## src/rtl/adpcm_block_reader_pkg.sv

```systemverilog
// +--------------------------------------------------------------------+
// | adpcm_block_reader_pkg : shared ADPCM state encodings and constants |
// | Rev 1.0                                                            |
// +--------------------------------------------------------------------+
`default_nettype none

// Two-phase input event: a level change relative to the delayed copy.
`ifndef ADPCM_TOGGLE
`define ADPCM_TOGGLE(lvl, dly) ((lvl) ^ (dly))
`endif

package adpcm_block_reader_pkg;

    localparam int         HDR_BYTES = 4;
    localparam int         IDX_MAX   = 88;
    localparam logic [7:0] HDR_RSV   = 8'h00;

    function automatic logic [2:0] enc_gray(input logic [2:0] bin);
        return bin ^ (bin >> 1);
    endfunction

    // Reader states; values are enc_gray(0..7) in declaration order.
    typedef enum logic [2:0] {
        ST_H0   = 3'b000,
        ST_H1   = 3'b001,
        ST_H2   = 3'b011,
        ST_H3   = 3'b010,
        ST_DATA = 3'b110,
        ST_LO   = 3'b111,
        ST_HI   = 3'b101,
        ST_SKIP = 3'b100
    } state_t;

endpackage

`default_nettype wire

```

## src/rtl/adpcm_block_reader.sv

```systemverilog
// +--------------------------------------------------------------------+
// | adpcm_block_reader : IMA-ADPCM block stream parser / nibble feeder |
// | Optional header check: define ADPCM_BLOCK_CHECK_EN                 |
// | Rev 1.0                                                            |
// +--------------------------------------------------------------------+
`default_nettype none

module adpcm_block_reader
    import adpcm_block_reader_pkg::*;
#(
    parameter int BLOCK_BYTES = 256
) (
    input  logic               clk,
    input  logic               rstn,
    input  logic               enable,
    input  logic               push,
    input  logic [7:0]         rx_byte,
    output logic               full,
    output logic signed [15:0] hdr_pcm,
    output logic signed [7:0]  hdr_idx,
    output logic               hdr_stb,
    output logic               req,
    output logic [3:0]         tx_adpcm,
    input  logic               ack,
    output logic               err,
    output logic [2:0]         cst
);

    localparam int             CW     = $clog2(BLOCK_BYTES);
    localparam logic [CW-1:0]  C_LAST = CW'(BLOCK_BYTES - 1);

    state_t          r_state;
    logic            r_push_d;
    logic            r_guard;
    logic [CW-1:0]   r_cnt;
    logic [7:0]      r_pcm_lo;
    logic [7:0]      r_pcm_hi;
    logic [7:0]      r_idx;
    logic [3:0]      r_nib_hi;

    logic            w_push_x;
    logic            w_ack_ok;
    logic [CW-1:0]   w_cnt_next;

    assign w_push_x   = `ADPCM_TOGGLE(push, r_push_d);
    // The core still reads idle the cycle after a req toggle.
    assign w_ack_ok   = ack & ~r_guard;
    assign w_cnt_next = (r_cnt == C_LAST) ? '0 : r_cnt + CW'(1);

    assign cst  = r_state;
    assign full = (r_state == ST_LO) || (r_state == ST_HI);

`ifdef ADPCM_BLOCK_CHECK_EN
    localparam logic signed [7:0] C_IDX_MAX = 8'(IDX_MAX);

    logic r_err;
    logic w_hdr_bad;

    assign w_hdr_bad = (rx_byte != HDR_RSV) || r_idx[7] || ($signed(r_idx) > C_IDX_MAX);
    assign err       = r_err;
`else
    assign err       = 1'b0;
`endif

    always_ff @(posedge clk or negedge rstn) begin
        if (!rstn) begin
            r_state  <= ST_H0;
            r_push_d <= 1'b0;
            r_guard  <= 1'b0;
            r_cnt    <= '0;
            r_pcm_lo <= 8'h00;
            r_pcm_hi <= 8'h00;
            r_idx    <= 8'h00;
            r_nib_hi <= 4'h0;
            hdr_pcm  <= 16'sh0000;
            hdr_idx  <= 8'sh00;
            hdr_stb  <= 1'b0;
            req      <= 1'b0;
            tx_adpcm <= 4'h0;
`ifdef ADPCM_BLOCK_CHECK_EN
            r_err    <= 1'b0;
`endif
        end else if (enable) begin
            r_push_d <= push;
            r_guard  <= 1'b0;
            case (r_state)
                ST_H0: if (w_push_x) begin
                    r_pcm_lo <= rx_byte;
                    r_cnt    <= w_cnt_next;
                    r_state  <= ST_H1;
                end
                ST_H1: if (w_push_x) begin
                    r_pcm_hi <= rx_byte;
                    r_cnt    <= w_cnt_next;
                    r_state  <= ST_H2;
                end
                ST_H2: if (w_push_x) begin
                    r_idx   <= rx_byte;
                    r_cnt   <= w_cnt_next;
                    r_state <= ST_H3;
                end
                // Header fields are staged and published together here.
                ST_H3: if (w_push_x) begin
                    r_cnt <= w_cnt_next;
`ifdef ADPCM_BLOCK_CHECK_EN
                    if (w_hdr_bad) begin
                        r_err   <= 1'b1;
                        r_state <= ST_SKIP;
                    end else begin
                        hdr_pcm <= $signed({r_pcm_hi, r_pcm_lo});
                        hdr_idx <= $signed(r_idx);
                        hdr_stb <= ~hdr_stb;
                        r_state <= ST_DATA;
                    end
`else
                    hdr_pcm <= $signed({r_pcm_hi, r_pcm_lo});
                    hdr_idx <= $signed(r_idx);
                    hdr_stb <= ~hdr_stb;
                    r_state <= ST_DATA;
`endif
                end
                ST_DATA: if (w_push_x) begin
                    r_nib_hi <= rx_byte[7:4];
                    tx_adpcm <= rx_byte[3:0];
                    r_cnt    <= w_cnt_next;
                    r_state  <= ST_LO;
                end
                ST_LO: if (w_ack_ok) begin
                    req      <= ~req;
                    r_guard  <= 1'b1;
                    tx_adpcm <= r_nib_hi;
                    r_state  <= ST_HI;
                end
                // A cleared counter means the byte just issued closed the block.
                ST_HI: if (w_ack_ok) begin
                    req     <= ~req;
                    r_guard <= 1'b1;
                    r_state <= (r_cnt == '0) ? ST_H0 : ST_DATA;
                end
`ifdef ADPCM_BLOCK_CHECK_EN
                ST_SKIP: if (w_push_x) begin
                    r_cnt <= w_cnt_next;
                    if (r_cnt == C_LAST) begin
                        r_state <= ST_H0;
                    end
                end
`endif
                default: r_state <= ST_H0;
            endcase
        end
    end

endmodule

`default_nettype wire
```

## config.mk

```make
export PLATFORM = ihp-sg13g2
export DESIGN_NAME = adpcm_block_reader
export DESIGN_NICKNAME = d
export VERILOG_FILES = /design/src/rtl/adpcm_block_reader_pkg.sv /design/src/rtl/adpcm_block_reader.sv
export SDC_FILE = /design/constraint.sdc
export NUM_CORES = 1
export LEC_CHECK = 0
export BUFFER_PORTS_ARGS = -buffer_cell sg13g2_buf_2
export CORE_MARGIN = 20
export CORE_UTILIZATION = 35
export DETAILED_ROUTE_END_ITERATION = 16
export MAX_ROUTING_LAYER = Metal4
export PLACE_DENSITY = 0.55
export RECOVER_POWER = 25
export SLEW_MARGIN = 20
export SYNTH_ARGS = -nofsm -noshare
export SYNTH_HDL_FRONTEND = slang
export SYNTH_SLANG_ARGS = --single-unit
```

## constraint.sdc

```tcl
create_clock -name clk -period 3.7 [get_ports clk]
set_input_delay 0.74 -clock clk [delete_from_list [all_inputs] [get_ports clk]]
set_output_delay 0.74 -clock clk [all_outputs]
set_load 0.05 [all_outputs]
```

## ihp-sg13g2_excerpts/config.mk

```make
# From ihp-sg13g2/config.mk (excerpt)
# The design's config.mk overrides what is set with ?=.
export DONT_USE_CELLS += \
sg13g2_lgcp_1 \
sg13g2_sighold \
sg13g2_slgcp_1 \
sg13g2_dfrbp_2
export MIN_ROUTING_LAYER    ?= Metal2
export MAX_ROUTING_LAYER    ?= Metal5
```

## ihp-sg13g2_excerpts/tech.lef

```lef
# From ihp-sg13g2/lef/sg13g2_tech.lef (excerpt)
LAYER Metal2
  TYPE ROUTING ;
  DIRECTION VERTICAL ;
  PITCH 0.48 ;
  WIDTH 0.20 ;
END Metal2
LAYER Metal3
  TYPE ROUTING ;
  DIRECTION HORIZONTAL ;
  PITCH 0.42 ;
  WIDTH 0.20 ;
END Metal3
LAYER Metal4
  TYPE ROUTING ;
  DIRECTION VERTICAL ;
  PITCH 0.48 ;
  WIDTH 0.20 ;
END Metal4
LAYER Metal5
  TYPE ROUTING ;
  DIRECTION HORIZONTAL ;
  PITCH 0.42 ;
  WIDTH 0.20 ;
END Metal5
# From ihp-sg13g2/lef/sg13g2_stdcell.lef (excerpt)
SITE CoreSite
  CLASS CORE ;
  SIZE 0.48 BY 3.78 ;
END CoreSite
```

## ihp-sg13g2_excerpts/setRC.tcl

```tcl
# From ihp-sg13g2/setRC.tcl (excerpt)
# kohm/um and pF/um, for estimates until the routed wires are extracted.
set_layer_rc -layer Metal2 -resistance 2.53519E-03 -capacitance 1.69121E-04
set_layer_rc -layer Metal3 -resistance 1.54329E-03 -capacitance 1.82832E-04
set_layer_rc -layer Metal4 -resistance 6.31424E-04 -capacitance 1.66454E-04
set_layer_rc -layer Metal5 -resistance 6.84051E-04 -capacitance 8.57431E-05
set_wire_rc -signal -resistance 2.07259E-03 -capacitance 1.73072E-04
set_wire_rc -clock -resistance 2.48603E-03 -capacitance 1.44812E-04
```

## ihp-sg13g2_excerpts/cells.lib

```liberty
/* Excerpt of the cell library that the flow read, with its values unchanged. It holds, for a
   selection of cell families, the type with the most instances after synthesis of the first run. It
   also covers part of the worst setup path after layout of the first run. Delay tables are given
   for some arcs of that path, cut to the rows and columns near its slews and loads. The other
   tables are samples, cut to their first index points. Other cells, attributes and tables are
   omitted. */
/* ihp-sg13g2/lib/sg13g2_stdcell_typ_1p20V_25C.lib */
library (sg13g2_stdcell_typ_1p20V_25C) {
  delay_model : table_lookup;
  capacitive_load_unit (1,pf);
  leakage_power_unit : "1pW";
  time_unit : "1ns";
  voltage_unit : "1V";
  input_threshold_pct_fall : 50;
  input_threshold_pct_rise : 50;
  nom_temperature : 25;
  nom_voltage : 1.2;
  output_threshold_pct_fall : 50;
  output_threshold_pct_rise : 50;
  slew_lower_threshold_pct_fall : 20;
  slew_lower_threshold_pct_rise : 20;
  slew_upper_threshold_pct_fall : 80;
  slew_upper_threshold_pct_rise : 80;
  operating_conditions (sg13g2_stdcell_typ_1p20V_25C) {
    process : 1;
    temperature : 25;
    voltage : 1.2;
  }
  power_lut_template (POWER_7x7ds1) {
    variable_1 : input_transition_time;
    variable_2 : total_output_net_capacitance;
  }
  lu_table_template (TIMING_DELAY_7x7ds1) {
    variable_1 : input_net_transition;
    variable_2 : total_output_net_capacitance;
  }
  power_lut_template (passive_POWER_7x1ds1) {
    variable_1 : input_transition_time;
  }
  cell (sg13g2_buf_2) {
    area : 9.072;
    pin (X) {
      direction : "output";
      function : "A";
      max_capacitance : 0.6;
      timing () {
        related_pin : "A";
        timing_sense : positive_unate;
        timing_type : combinational;
        cell_rise (TIMING_DELAY_7x7ds1) {
          index_1 ("0.0186, 0.0966");
          index_2 ("0.0468, 0.078");
          values ( \
            "0.126202, 0.169967", \
            "0.164723, 0.20844" \
          );
        }
      }
    }
    pin (A) {
      direction : "input";
      capacitance : 0.00261926;
      rise_capacitance : 0.002663;
      fall_capacitance : 0.00257552;
    }
  }
  cell (sg13g2_dfrbpq_1) {
    area : 48.9888;
    cell_leakage_power : 510.516;
    pin (Q) {
      direction : "output";
      function : "IQ";
      max_capacitance : 0.3;
      timing () {
        related_pin : "CLK";
        timing_sense : non_unate;
        timing_type : rising_edge;
        cell_rise (TIMING_DELAY_7x7ds1) {
          index_1 ("0.0186, 0.0966");
          index_2 ("0.001, 0.0234, 0.039");
          values ( \
            "0.156312, 0.221556, 0.264872", \
            "0.193883, 0.259702, 0.303134" \
          );
        }
      }
    }
    pin (CLK) {
      direction : "input";
      capacitance : 0.00276968;
      rise_capacitance : 0.00296935;
      fall_capacitance : 0.00253673;
      internal_power () {
        rise_power (passive_POWER_7x1ds1) {
          index_1 ("0.0186, 0.0966, 0.174");
          values ( \
            "0.0110468, 0.0106605, 0.0106869" \
          );
        }
      }
    }
    pin (D) {
      direction : "input";
      capacitance : 0.00141962;
      rise_capacitance : 0.00140953;
      fall_capacitance : 0.00142972;
    }
    pin (RESET_B) {
      direction : "input";
      capacitance : 0.00508666;
      rise_capacitance : 0.00509659;
      fall_capacitance : 0.00507838;
    }
    ff (IQ,IQN) {
      clear : "RESET_B'";
      clocked_on : "CLK";
      next_state : "D";
    }
  }
  cell (sg13g2_inv_1) {
    area : 5.4432;
    pin (Y) {
      direction : "output";
      function : "!(A)";
      max_capacitance : 0.3;
      timing () {
        related_pin : "A";
        timing_sense : negative_unate;
        timing_type : combinational;
        cell_rise (TIMING_DELAY_7x7ds1) {
          index_1 ("0.0186, 0.0966");
          index_2 ("0.001, 0.0234, 0.039");
          values ( \
            "0.0205647, 0.0848969, 0.128137", \
            "0.0398334, 0.127379, 0.172342" \
          );
        }
      }
    }
    pin (A) {
      direction : "input";
      capacitance : 0.00286745;
      rise_capacitance : 0.0029192;
      fall_capacitance : 0.00281571;
    }
  }
  cell (sg13g2_mux2_1) {
    area : 18.144;
    cell_leakage_power : 246.339;
    pin (X) {
      direction : "output";
      function : "(!S*A0)+(S*A1)";
      max_capacitance : 0.3;
      internal_power () {
        related_pin : "S";
        rise_power (POWER_7x7ds1) {
          index_1 ("0.0186, 0.0966, 0.174");
          index_2 ("0.001, 0.0234, 0.039");
          values ( \
            "0.00907677, 0.00945737, 0.00948487", \
            "0.00898543, 0.00934673, 0.00940513", \
            "0.00895423, 0.00924473, 0.00930633" \
          );
        }
      }
    }
    pin (A0) {
      direction : "input";
      capacitance : 0.00278055;
      rise_capacitance : 0.00282301;
      fall_capacitance : 0.00273808;
    }
    pin (A1) {
      direction : "input";
      capacitance : 0.00288461;
      rise_capacitance : 0.0029269;
      fall_capacitance : 0.00284232;
    }
    pin (S) {
      direction : "input";
      capacitance : 0.00505031;
      rise_capacitance : 0.00509659;
      fall_capacitance : 0.00500403;
    }
  }
  cell (sg13g2_nand2_1) {
    area : 7.2576;
    pin (Y) {
      direction : "output";
      function : "!(A*B)";
      max_capacitance : 0.3;
      timing () {
        related_pin : "B";
        timing_sense : negative_unate;
        timing_type : combinational;
        cell_fall (TIMING_DELAY_7x7ds1) {
          index_1 ("0.0966, 0.174");
          index_2 ("0.001, 0.0234");
          values ( \
            "0.0596944, 0.16506", \
            "0.0739712, 0.196359" \
          );
        }
      }
    }
    pin (A) {
      direction : "input";
      capacitance : 0.00288593;
      rise_capacitance : 0.00292764;
      fall_capacitance : 0.00284422;
    }
    pin (B) {
      direction : "input";
      capacitance : 0.00297812;
      rise_capacitance : 0.00309603;
      fall_capacitance : 0.0028602;
    }
  }
  cell (sg13g2_xnor2_1) {
    area : 14.5152;
    cell_leakage_power : 194.767;
    pin (Y) {
      direction : "output";
      function : "!(A^B)";
      max_capacitance : 0.3;
    }
    pin (A) {
      direction : "input";
      capacitance : 0.00562179;
      rise_capacitance : 0.00565498;
      fall_capacitance : 0.0055886;
    }
    pin (B) {
      direction : "input";
      capacitance : 0.00508831;
      rise_capacitance : 0.00510961;
      fall_capacitance : 0.00506701;
    }
  }
}
```

# Cells and area after synthesis of the first run, for the excerpt's cell types
# synth_cell_usage
lib_cell,n,area_um2
dfrbpq_1,71,3478.2
mux2_1,57,1034.2
xnor2_1,10,145.2
nand2_1,9,65.3
inv_1,6,32.7
buf_2,2,18.1
types not in the excerpt (18),47,578.8
all cells,202,5352.5

# Cell delays on the worst setup path of the routed design of the first run
# Loads are pin plus wire capacitance. Wire resistance can move a delay away from a plain table lookup.
# layout_path_start
kind,reg-to-output
launch_clock_arrival_ns,0.3291
# layout_path_arcs
lib_cell,arc,edge_in_out,wire_delay_in_ns,in_slew_ns,fanout,load_pF,cell_delay_ns
dfrbpq_1,CLK to Q,rise to rise,0.0000,0.0336,7,0.0332,0.2557
buf_1,A to X,rise to rise,0.0003,0.1399,5,0.0222,0.1577
nand2_1,B to Y,rise to fall,0.0002,0.0986,2,0.0077,0.0916
inv_1,A to Y,fall to rise,0.0000,0.0748,4,0.0174,0.0938
buf_2,A to X,rise to rise,0.0001,0.0864,1,0.0536,0.1686
# layout_capture
t_arrival_ns,1.0980
required_time_ns,2.9600
path_slack_ns,1.8620

==> results.cfg, run 1 <==
[run_status]
outcome = finished, violations left
violations = max-fanout violations

[die]
start_util_pct = 35.9
design.die.area_mm2 = 0.0268
core_mm2 = 0.0149
io_pins = 48
row_count = 32
tap-cell-count = 0
die_h_um = 164
die_x_um = 164

[place]
dpl.hpwl_um = 6480
portBuffers = 46
gp_congestion = 0.589
place_inst = 257

[route]
viasPerCell = 6.04
ant_nets = 0
totalWireLength_um = 8710
num_vias = 1709
drc = 0
wl_per_cell_um = 30.8
drtIter0Drc = 72
dr.pass1.iters = 4

[worst_setup_path]
cp.arrival_ns = 1.10
cp-end-kind = output pin
critPathLaunchType = register
worst-setup-path-type = reg2out
critPathRequiredTime_ns = 2.96
critPathMaxFanout = 7

[clocking]
cts_tree = done
postCtsSetupRepairBufs = 0
clk_latency_ns = 0.33
path_clk_slew_ns = 0.03
cts_sinks = 71
ctsResizeCount = 0
clockBufferDepth = 2
cts.root.buffer_cell = buf_4
cts_max_level = 4
postCtsHoldBufs = 0
cts_buffers = 17

[yosys]
yosys_warnings = 1
netlist_area_mm2 = 0.00535
synth_top_cell_by_area = dfrbpq_1
ys_seq_elements = 71
synth_nets = 215
synth.distinct_cells = 24
ys_seq_area_share_pct = 65.0
yosysTopAreaCellShare_pct = 65.0
synthCells = 202
syn_area_per_cell_um2 = 26.5
synthTopCellsByArea = dfrbpq_1, mux2_1, xnor2_1

[power]
clkPwrFrac_pct = 19.9
switching_share_pct = 25.1
p_per_area_mw_per_mm2 = 435
comb_power_share_pct = 23.0
power_frac_seq_pct = 57.1
vdd_drop_max_v = 0.00448
p_switching_mw = 0.681
p_int_mw = 2.03
p_leak_nw = 586

[layout]
fin_cells = 283
finalNetCount = 289
layout_commonest_cell = dfrbpq_1
layout_common_cells = dfrbpq_1, mux2_1, buf_2
n_antenna_cell = 0
area_delta_synth_final_pct = 16.5
final_core_util_pct = 41.8
drive_above_1_share_pct = 24.4

[sta]
holdWs_ns = 0.277
worst_pin_slew_ns = 0.701
hold_violations = 0
period_share_pct = 49.7
period_needed_ns = 1.84
slew-limit-headroom_pct = 72.0
clock_skew_ns = 0.00494
rsz0062_at_grt = false
drv_slew = 0
final-setup-viol-count = 0
drv_fanout = 1
timing.fmax_mhz = 544
tns_ns = 0

[global_route]
grt.overflow.total = 0
grt_pass1_vias = 1940
grt_max_degree = 17
grt_first_pass_wirelength_um = 13500
antenna_found_initial = 0
grtUsageTotal_pct = 6.54

[worst_hold_path]
hp-class = reg2reg

[run]
drv_cap = 0
layer usage:
| layer | GRT usage, % | share of wire, % | routed length (um) | vias to the layer above |
|---|---|---|---|---|
| Metal5 | - | 0 | 0 | - |
| Metal1 | - | - | - | 929 |
| Metal4 | 0 | 0.55 | 48 | 0 |
| Metal3 | 8.25 | 48 | 4200 | 10 |
| Metal2 | 10.9 | 51 | 4460 | 770 |
area by class of cell:
| class | instances | area [um2] |
|---|---|---|
| clock buffers | 17 | 392 |
| inverters | 6 | 32.7 |
| flip-flops and latches | 71 | 3480 |
| clock inverters | 9 | 49.0 |
| multi-input cells | 118 | 1750 |
| repair buffers | 61 | 521 |
| fillers | 862 | 8690 |
| tie cells | 1 | 7.26 |
cell families (layout without fill, tap and decap cells):
family,after synthesis,after routing,share of synthesized area [%]
xor gates and xnor gates,13,13,3.53
muxes,63,63,21.6
other,1,1,0.136
and+or+nand+nor,33,33,5.90
AOI/OAI and AO/OA,9,9,1.80
buffers and inverters,12,93,2.10
DFF,71,71,65.0
synthesized netlist by cell type:
library cell and number:
xor2_1 3, a221oi_1 2, nand3_1 6, a21o_1 1, nand4_1 2, tielo 1, buf_2 2, nor4_1 3
o21ai_1 3, dfrbpq_1 71, inv_1 6, nor2_2 1, buf_1 2, nand2_1 9, xnor2_1 10, nor2b_1 3
nor3_1 1, mux2_1 57, nand2b_1 4, buf_8 2, mux2_2 6, a21oi_1 3, nor3_2 2, and3_1 2
final timing paths:
kind	start	end	slack, ns	depth (start not counted)
max reg2reg	r_push_d$_DFFE_PN0P_	hdr_pcm[14]$_DFFE_PN0P_	2.18	6
max	cst[0]$_DFFE_PN0P_	full	1.86	4
min in group asynchronous	rstn	hdr_idx[5]$_DFFE_PN0P_	0.70	1
max in group asynchronous	rstn	hdr_stb$_DFFE_PN0P_	2.28	4
min	hdr_stb$_DFFE_PN0P_	hdr_stb$_DFFE_PN0P_	0.28	1
min reg2reg	hdr_stb$_DFFE_PN0P_	hdr_stb$_DFFE_PN0P_	0.28	1
per-stage QoR:
step	instance area (um2)	setup WS (ns)	total power, mW
2_1_floorplan	5350	2.00	2.00
3_3_place_gp	5800	1.62	2.19
3_5_place_dp	5800	1.58	2.20
4_1_cts	6240	1.84	2.75
5_1_grt	6230	1.75	2.83
6_report	6230	1.86	2.71
power by group through the flow:
stage / Clock, mW / Combinational [mW] / Sequential, mW
2_1_floorplan: 0 / 0.282 / 1.72
3_3_place_gp: 0 / 0.631 / 1.56
3_5_place_dp: 0 / 0.633 / 1.56
4_1_cts: 0.554 / 0.638 / 1.55
5_1_grt: 0.585 / 0.671 / 1.57
6_report: 0.541 / 0.624 / 1.55
worst max-delay path: stages, from the launching register on:
cell and delay (ns):
dfrbpq_1 0.26, buf_1 0.16, nand2_1 0.09, inv_1 0.09
buf_2 0.17
registers in the layout (all words and copies together) (netlist names), 3 cells and up:
register	count
cst	3
hdr_idx	8
hdr_pcm	16
r_cnt	8
r_idx	8
r_nib_hi	4
r_pcm_hi	8
r_pcm_lo	8
tx_adpcm	4
No activity file was read; power rests on OpenSTA's default activity.
==> run 2: changes to the inputs <==
--- a/config.mk
+++ b/config.mk
@@ -5,6 +5,7 @@
 export SDC_FILE = /design/constraint.sdc
 export NUM_CORES = 1
 export LEC_CHECK = 0
+export ABC_AREA = 1
 export BUFFER_PORTS_ARGS = -buffer_cell sg13g2_buf_2
 export CORE_MARGIN = 20
 export CORE_UTILIZATION = 35
==> constraint.sdc (replaced) <==
create_clock -name clk -period 1.9 [get_ports clk]
set_input_delay 0.38 -clock clk [delete_from_list [all_inputs] [get_ports clk]]
set_output_delay 0.38 -clock clk [all_outputs]
set_load 0.05 [all_outputs]
==> run 2 against run 1 <==
Compared with the run above: the flow still finishes with violations (max-fanout violations); sequential power grew 100%; synthesized area grew 3.3%; critical path depth shrank 1; first-iteration DRC count grew 39%; sequential share of layout area shrank 2.0 points; clock-buffer cell count is the same; global-route usage grew 0.076 points; utilization grew 0.86 points; critical path type unchanged; largest power group unchanged.
==> results.cfg, run 2 <==
[worst_setup_path]
critPathRequiredTime_ns = 1.52
path_cells = nand2_1, inv_1, buf_2
path_buf_inv = 2
crit_slowest_cell = dfrbpq_1
critPathMaxFanout = 8
critPathMaxStageDelay_ns = 0.27
critPathLaunchType = register
worst-setup-path-type = reg2out
cp.arrival_ns = 0.97
cp_top_family = flip-flops
cp-end-kind = output pin

[clocking]
postCtsHoldBufs = 0
cts_sinks = 71
cts_tree = done
cts_buffers = 17
cts.root.buffer_cell = buf_4
clk_latency_ns = 0.33
cts_max_level = 4
path_clk_slew_ns = 0.03
ctsResizeCount = 0
clockBufferDepth = 2
postCtsSetupRepairBufs = 0

[yosys]
synth_ff_type = dfrbpq_1
synth.distinct_cells = 23
netlist_area_mm2 = 0.00553
synth_common_cells = nand2_1, dfrbpq_1, o21ai_1
syn_area_per_cell_um2 = 17.1
synth.most_common_cell = nand2_1
yosysTopAreaCellShare_pct = 62.9
synthTopCellsByArea = dfrbpq_1, nand2_1, o21ai_1
yosys_warnings = 1
synth_top_cell_by_area = dfrbpq_1
synth_nets = 336
ys_seq_area_share_pct = 62.9
ys_seq_elements = 71
synthCells = 323

[place]
gp_congestion = 0.612
dpl.hpwl_um = 7010
portBuffers = 46

[sta]
hold_violations = 0
final-setup-viol-count = 0
period_share_pct = 71.1
tns_ns = 0
slew-limit-headroom_pct = 90.3
rsz0062_at_grt = false
timing.fmax_mhz = 740
drv_slew = 0
clock_skew_ns = 0.00509
period_needed_ns = 1.35
worst_pin_slew_ns = 0.242
drv_fanout = 1

[die]
die_h_um = 166
io_pins = 48
row_count = 32
design.die.area_mm2 = 0.0274
core_mm2 = 0.0152
tap-cell-count = 0
die_x_um = 166
start_util_pct = 36.5

[layout]
layout_commonest_cell = nand2_1
n_antenna_cell = 0
fillers = 960
layout_common_cells = nand2_1, dfrbpq_1, o21ai_1
top_register = hdr_pcm
finalNetCount = 418
drive_above_1_share_pct = 16.0
final_core_util_pct = 42.6
area_delta_synth_final_pct = 16.9
largest_reg_flops = 16

[global_route]
grt_pass1_vias = 2359
grt_max_degree = 17
antenna_found_initial = 0
grt.overflow.total = 0
grt_first_pass_wirelength_um = 14700
grtUsageTotal_pct = 6.62

[run_status]
violations = max-fanout violations
outcome = finished, violations left

[route]
ant_nets = 0
totalWireLength_um = 9320
num_vias = 2221
dr.pass1.iters = 4
wl_per_cell_um = 22.6
drtIter0Drc = 100
drc = 0
viasPerCell = 5.39

[power]
vdd_drop_max_v = 0.0139
p_leak_nw = 571
p_per_area_mw_per_mm2 = 864

[worst_hold_path]
hp-class = in2reg

[run]
drv_cap = 0
## run 2: cell count changes in the layout (fill, tap and decap cells not counted), moves of 3 or more
cell and delta:
o21ai_1 +61, nand2_1 +82, nand3_1 -3, mux2_2 -6
mux2_1 -56, nor2_1 +5, inv_1 +40, xnor2_1 -3
buf_1 +12
## run 2: layout make-up
cell class                 count  area [um2]  share of cell area, %
multi-input combinational    193        1660                   25.7
clock inverter                 9        49.0                  0.758
timing repair buffer          75         626                   9.69
tie                            1        7.26                  0.112
inverter                      46         250                   3.88
sequential                    71        3480                   53.8
clock buffer                  17         392                   6.07
## run 2: layer usage
metal   GRT usage (%)  up-vias  wire [um]
Metal5              -        -          0
Metal2           11.4      968       5000
Metal3           8.04        6       4280
Metal4              0        0         30
Metal1              -     1247          -
## run 2: worst paths after layout
check	start	to	slack, ns	cells past startpoint
hold / removal	enable	r_guard$_DFFE_PN0P_	0.23	2
setup / recovery	cst[2]$_DFFE_PN0P_	full	0.55	3
max in group asynchronous	rstn	hdr_pcm[12]$_DFFE_PN0P_	1.07	3
min in group asynchronous	rstn	hdr_idx[7]$_DFFE_PN0P_	0.31	1
setup reg to reg	r_push_d$_DFFE_PN0P_	hdr_idx[5]$_DFFE_PN0P_	0.70	6
hold reg to reg	hdr_stb$_DFFE_PN0P_	hdr_stb$_DFFE_PN0P_	0.28	1
## run 2: power by group
part           switching (mW)  internal [mW]
clock network           0.413          0.648
registers               0.220           2.90
logic                   0.962          0.441
total                    1.60           3.99
## run 2: kinds of logic (layout without fill, tap and decap cells)
group | count (synthesis) | count (layout) | share of synthesized area (%)
AND/OR/NAND/NOR | 114 | 114 | 16.0
buffers and inverters | 58 | 147 | 6.93
flip-flops | 71 | 71 | 62.9
other | 1 | 1 | 0.131
XOR/XNOR | 9 | 9 | 2.36
multiplexers | 1 | 1 | 0.328
AO/OA/AOI/OAI | 69 | 69 | 11.3
## run 2: metrics by stage
| step | instances | total power, mW | setup slack, ns | cell area (um2) | hold WS [ns] |
|---|---|---|---|---|---|
| 2_1_floorplan | 323 | 4.13 | 0.642 | 5530 | 0.260 |
| 3_3_place_gp | 386 | 4.55 | 0.471 | 6020 | 0.271 |
| 3_5_place_dp | 386 | 4.57 | 0.436 | 6020 | 0.272 |
| 4_1_cts | 412 | 5.65 | 0.543 | 6460 | 0.219 |
| 5_1_grt | 412 | 5.87 | 0.462 | 6460 | 0.212 |
| 6_report | 412 | 5.58 | 0.548 | 6460 | 0.231 |
## run 2: worst reg2reg max path, stage delays in order (launching register included)
cell and delay, ns:
dfrbpq_1 0.20, xnor2_1 0.14, nor2_2 0.16, nand3b_1 0.13, buf_1 0.18, buf_1 0.17, o21ai_1 0.10
==> run 3: changes to the inputs <==
--- a/config.mk
+++ b/config.mk
@@ -11,7 +11,7 @@
 export CORE_UTILIZATION = 35
 export DETAILED_ROUTE_END_ITERATION = 16
 export MAX_ROUTING_LAYER = Metal4
-export PLACE_DENSITY = 0.55
+export PLACE_DENSITY = 0.57
 export RECOVER_POWER = 25
 export SLEW_MARGIN = 20
 export SYNTH_ARGS = -nofsm -noshare
==> constraint.sdc (replaced) <==
create_clock -name clk -period 1.2 [get_ports clk]
set_input_delay 0.24 -clock clk [delete_from_list [all_inputs] [get_ports clk]]
set_output_delay 0.24 -clock clk [all_outputs]
set_load 0.05 [all_outputs]
==> run 3 against run 2 <==
Compared with the run above: the run still ends with max-fanout violations unresolved; critical path depth is the same; hold slack lost 0.10 ns; cell area grew 2.5%; final cell count grew 2.7%.
==> results.cfg, run 3 (synthesis gave the netlist of run 2 again) <==
[worst_setup_path]
worstSetupStartpoint = cst[0]$_DFFE_PN0P_
reg2reg_from = cst[2]$_DFFE_PN0P_
critPathRequiredTime_ns = 0.96
worst-setup-path-type = reg2out
critPathLaunchType = register
path_cells = nand2_2, inv_2, buf_4
reg2reg_depth = 6
endpoint = full
regToRegEndpoint = r_idx[7]$_DFFE_PN0P_
r2r_slack_ns = 0.15
cp.arrival_ns = 0.86
critPathMaxFanout = 8
crit_slowest_cell = dfrbpq_2
critPathMaxStageDelay_ns = 0.24
cp-end-kind = output pin

[die]
row_count = 32
die_x_um = 166
start_util_pct = 36.5
design.die.area_mm2 = 0.0274
die_h_um = 166
core_mm2 = 0.0152
io_pins = 48
tap-cell-count = 0

[sta]
period_share_pct = 91.9
rsz0062_at_grt = false
timing.fmax_mhz = 907
holdWs_ns = 0.130
period_needed_ns = 1.10
worst_pin_slew_ns = 0.222
clock_skew_ns = 0.0106
tns_ns = 0
drv_slew = 0
hold_violations = 0
drv_fanout = 1
final-setup-viol-count = 0
slew-limit-headroom_pct = 91.1

[global_route]
antenna_found_initial = 0
grt_first_pass_wirelength_um = 15300
grt_max_degree = 17
grt_pass1_vias = 2495
grtUsageTotal_pct = 6.84
grt.overflow.total = 0

[layout]
drive_above_1_share_pct = 19.9
fin_area_mm2 = 0.00662
finalNetCount = 429
area_delta_synth_final_pct = 19.8
register_area_mm2 = 0.00348
multi_input_area_mm2 = 0.00167
fillers = 952
top_register = hdr_pcm
n_antenna_cell = 0
largest_reg_flops = 16
fin_cells = 423
layout_commonest_cell = nand2_1
layout_common_cells = nand2_1, dfrbpq_1, o21ai_1

[place]
place_area_mm2 = 0.00615
dpl.hpwl_um = 6980
portBuffers = 46
place_inst = 394
gp_congestion = 0.607

[power]
p_int_mw = 6.37
clkPwrFrac_pct = 18.9
vdd_drop_max_v = 0.0207
p_per_area_mw_per_mm2 = 1350
p_leak_nw = 562
switching_share_pct = 28.6
total_power_mw = 8.93
comb_power_share_pct = 25.7
p_switching_mw = 2.55
power_frac_seq_pct = 55.4

[route]
ant_nets = 0
wl_per_cell_um = 21.9
viasPerCell = 5.53
drtIter0Drc = 86
totalWireLength_um = 9270
drc = 0
num_vias = 2340
dr.pass1.iters = 4

[clocking]
cts_tree = done
cts_sinks = 71
clk_latency_ns = 0.34
cts.root.buffer_cell = buf_4
cts_max_level = 4
cts_buffers = 17
postCtsHoldBufs = 0
path_clk_slew_ns = 0.03
clockBufferDepth = 2

[run_status]
outcome = finished, violations left
violations = max-fanout violations

[run]
drv_cap = 0

[worst_hold_path]
hp-class = in2reg
-- run 3: cell count changes in the layout (fill, tap and decap cells not counted), sizes merged --
| cell | change |
|---|---|
| buf | +11 |
-- run 3: power by group through the flow --
stage	Sequential, mW	Combinational, mW	Clock [mW]
final	4.95	2.30	1.68
after global routing	5.03	2.56	1.83
after CTS	4.97	2.31	1.73
after detailed placement	4.99	2.29	0
after global placement	4.98	2.26	0
after floorplan	5.63	0.919	0
-- run 3: cell type report --
type                            count  area share [%]
Clock buffer                       17            5.92
Clock inverter                      9           0.740
Inverter                           46            3.81
Multi-Input combinational cell    193            25.2
Sequential cell                    71            52.6
Tie cell                            1           0.110
Timing Repair Buffer               86            11.7
-- run 3: metal layers --
metal   share of wire (%)  wire (um)  up-vias  track usage, %
Metal5                  0          0        -               -
Metal4                2.0        181        0               0
Metal3                 49       4530       25            8.43
Metal2                 49       4560     1043            11.6
Metal1                  -          -     1272               -
-- run 3: what timing repair did --
action | in CTS | in global routing
endpoints found under the setup margin | 1 | 1
setup buffers | 0 | 3
gates resized for setup | 3 | 2
-- run 3: worst min-delay path by stage --
stage | slack, ns | depth (start not counted) | to | start
2_1_floorplan | 0.26 | 1 | r_cnt[7]$_DFFE_PN0P_ | r_cnt[7]$_DFFE_PN0P_
3_3_place_gp | 0.27 | 1 | req$_DFFE_PN0P_ | req$_DFFE_PN0P_
3_5_place_dp | 0.27 | 1 | r_cnt[7]$_DFFE_PN0P_ | r_cnt[7]$_DFFE_PN0P_
4_1_cts | 0.11 | 3 | r_guard$_DFFE_PN0P_ | ack
5_1_grt | 0.10 | 2 | r_push_d$_DFFE_PN0P_ | push
6_report | 0.13 | 2 | r_push_d$_DFFE_PN0P_ | push
-- run 3: worst max-delay path: cells and delay by family, from the launching register on --
kind | cells | cell delay [ns]
flops | 1 | 0.24
simple gates | 1 | 0.09
buf+inv | 2 | 0.19
-- run 3: per-stage QoR --
stage | utilization, % | setup slack, ns
6_report | 43.7 | 0.0976
5_1_grt | 43.7 | 0.0122
4_1_cts | 43.6 | 0.0251
3_5_place_dp | 40.6 | 0.0383
3_3_place_gp | 40.6 | 0.0820
2_1_floorplan | - | 0.0217
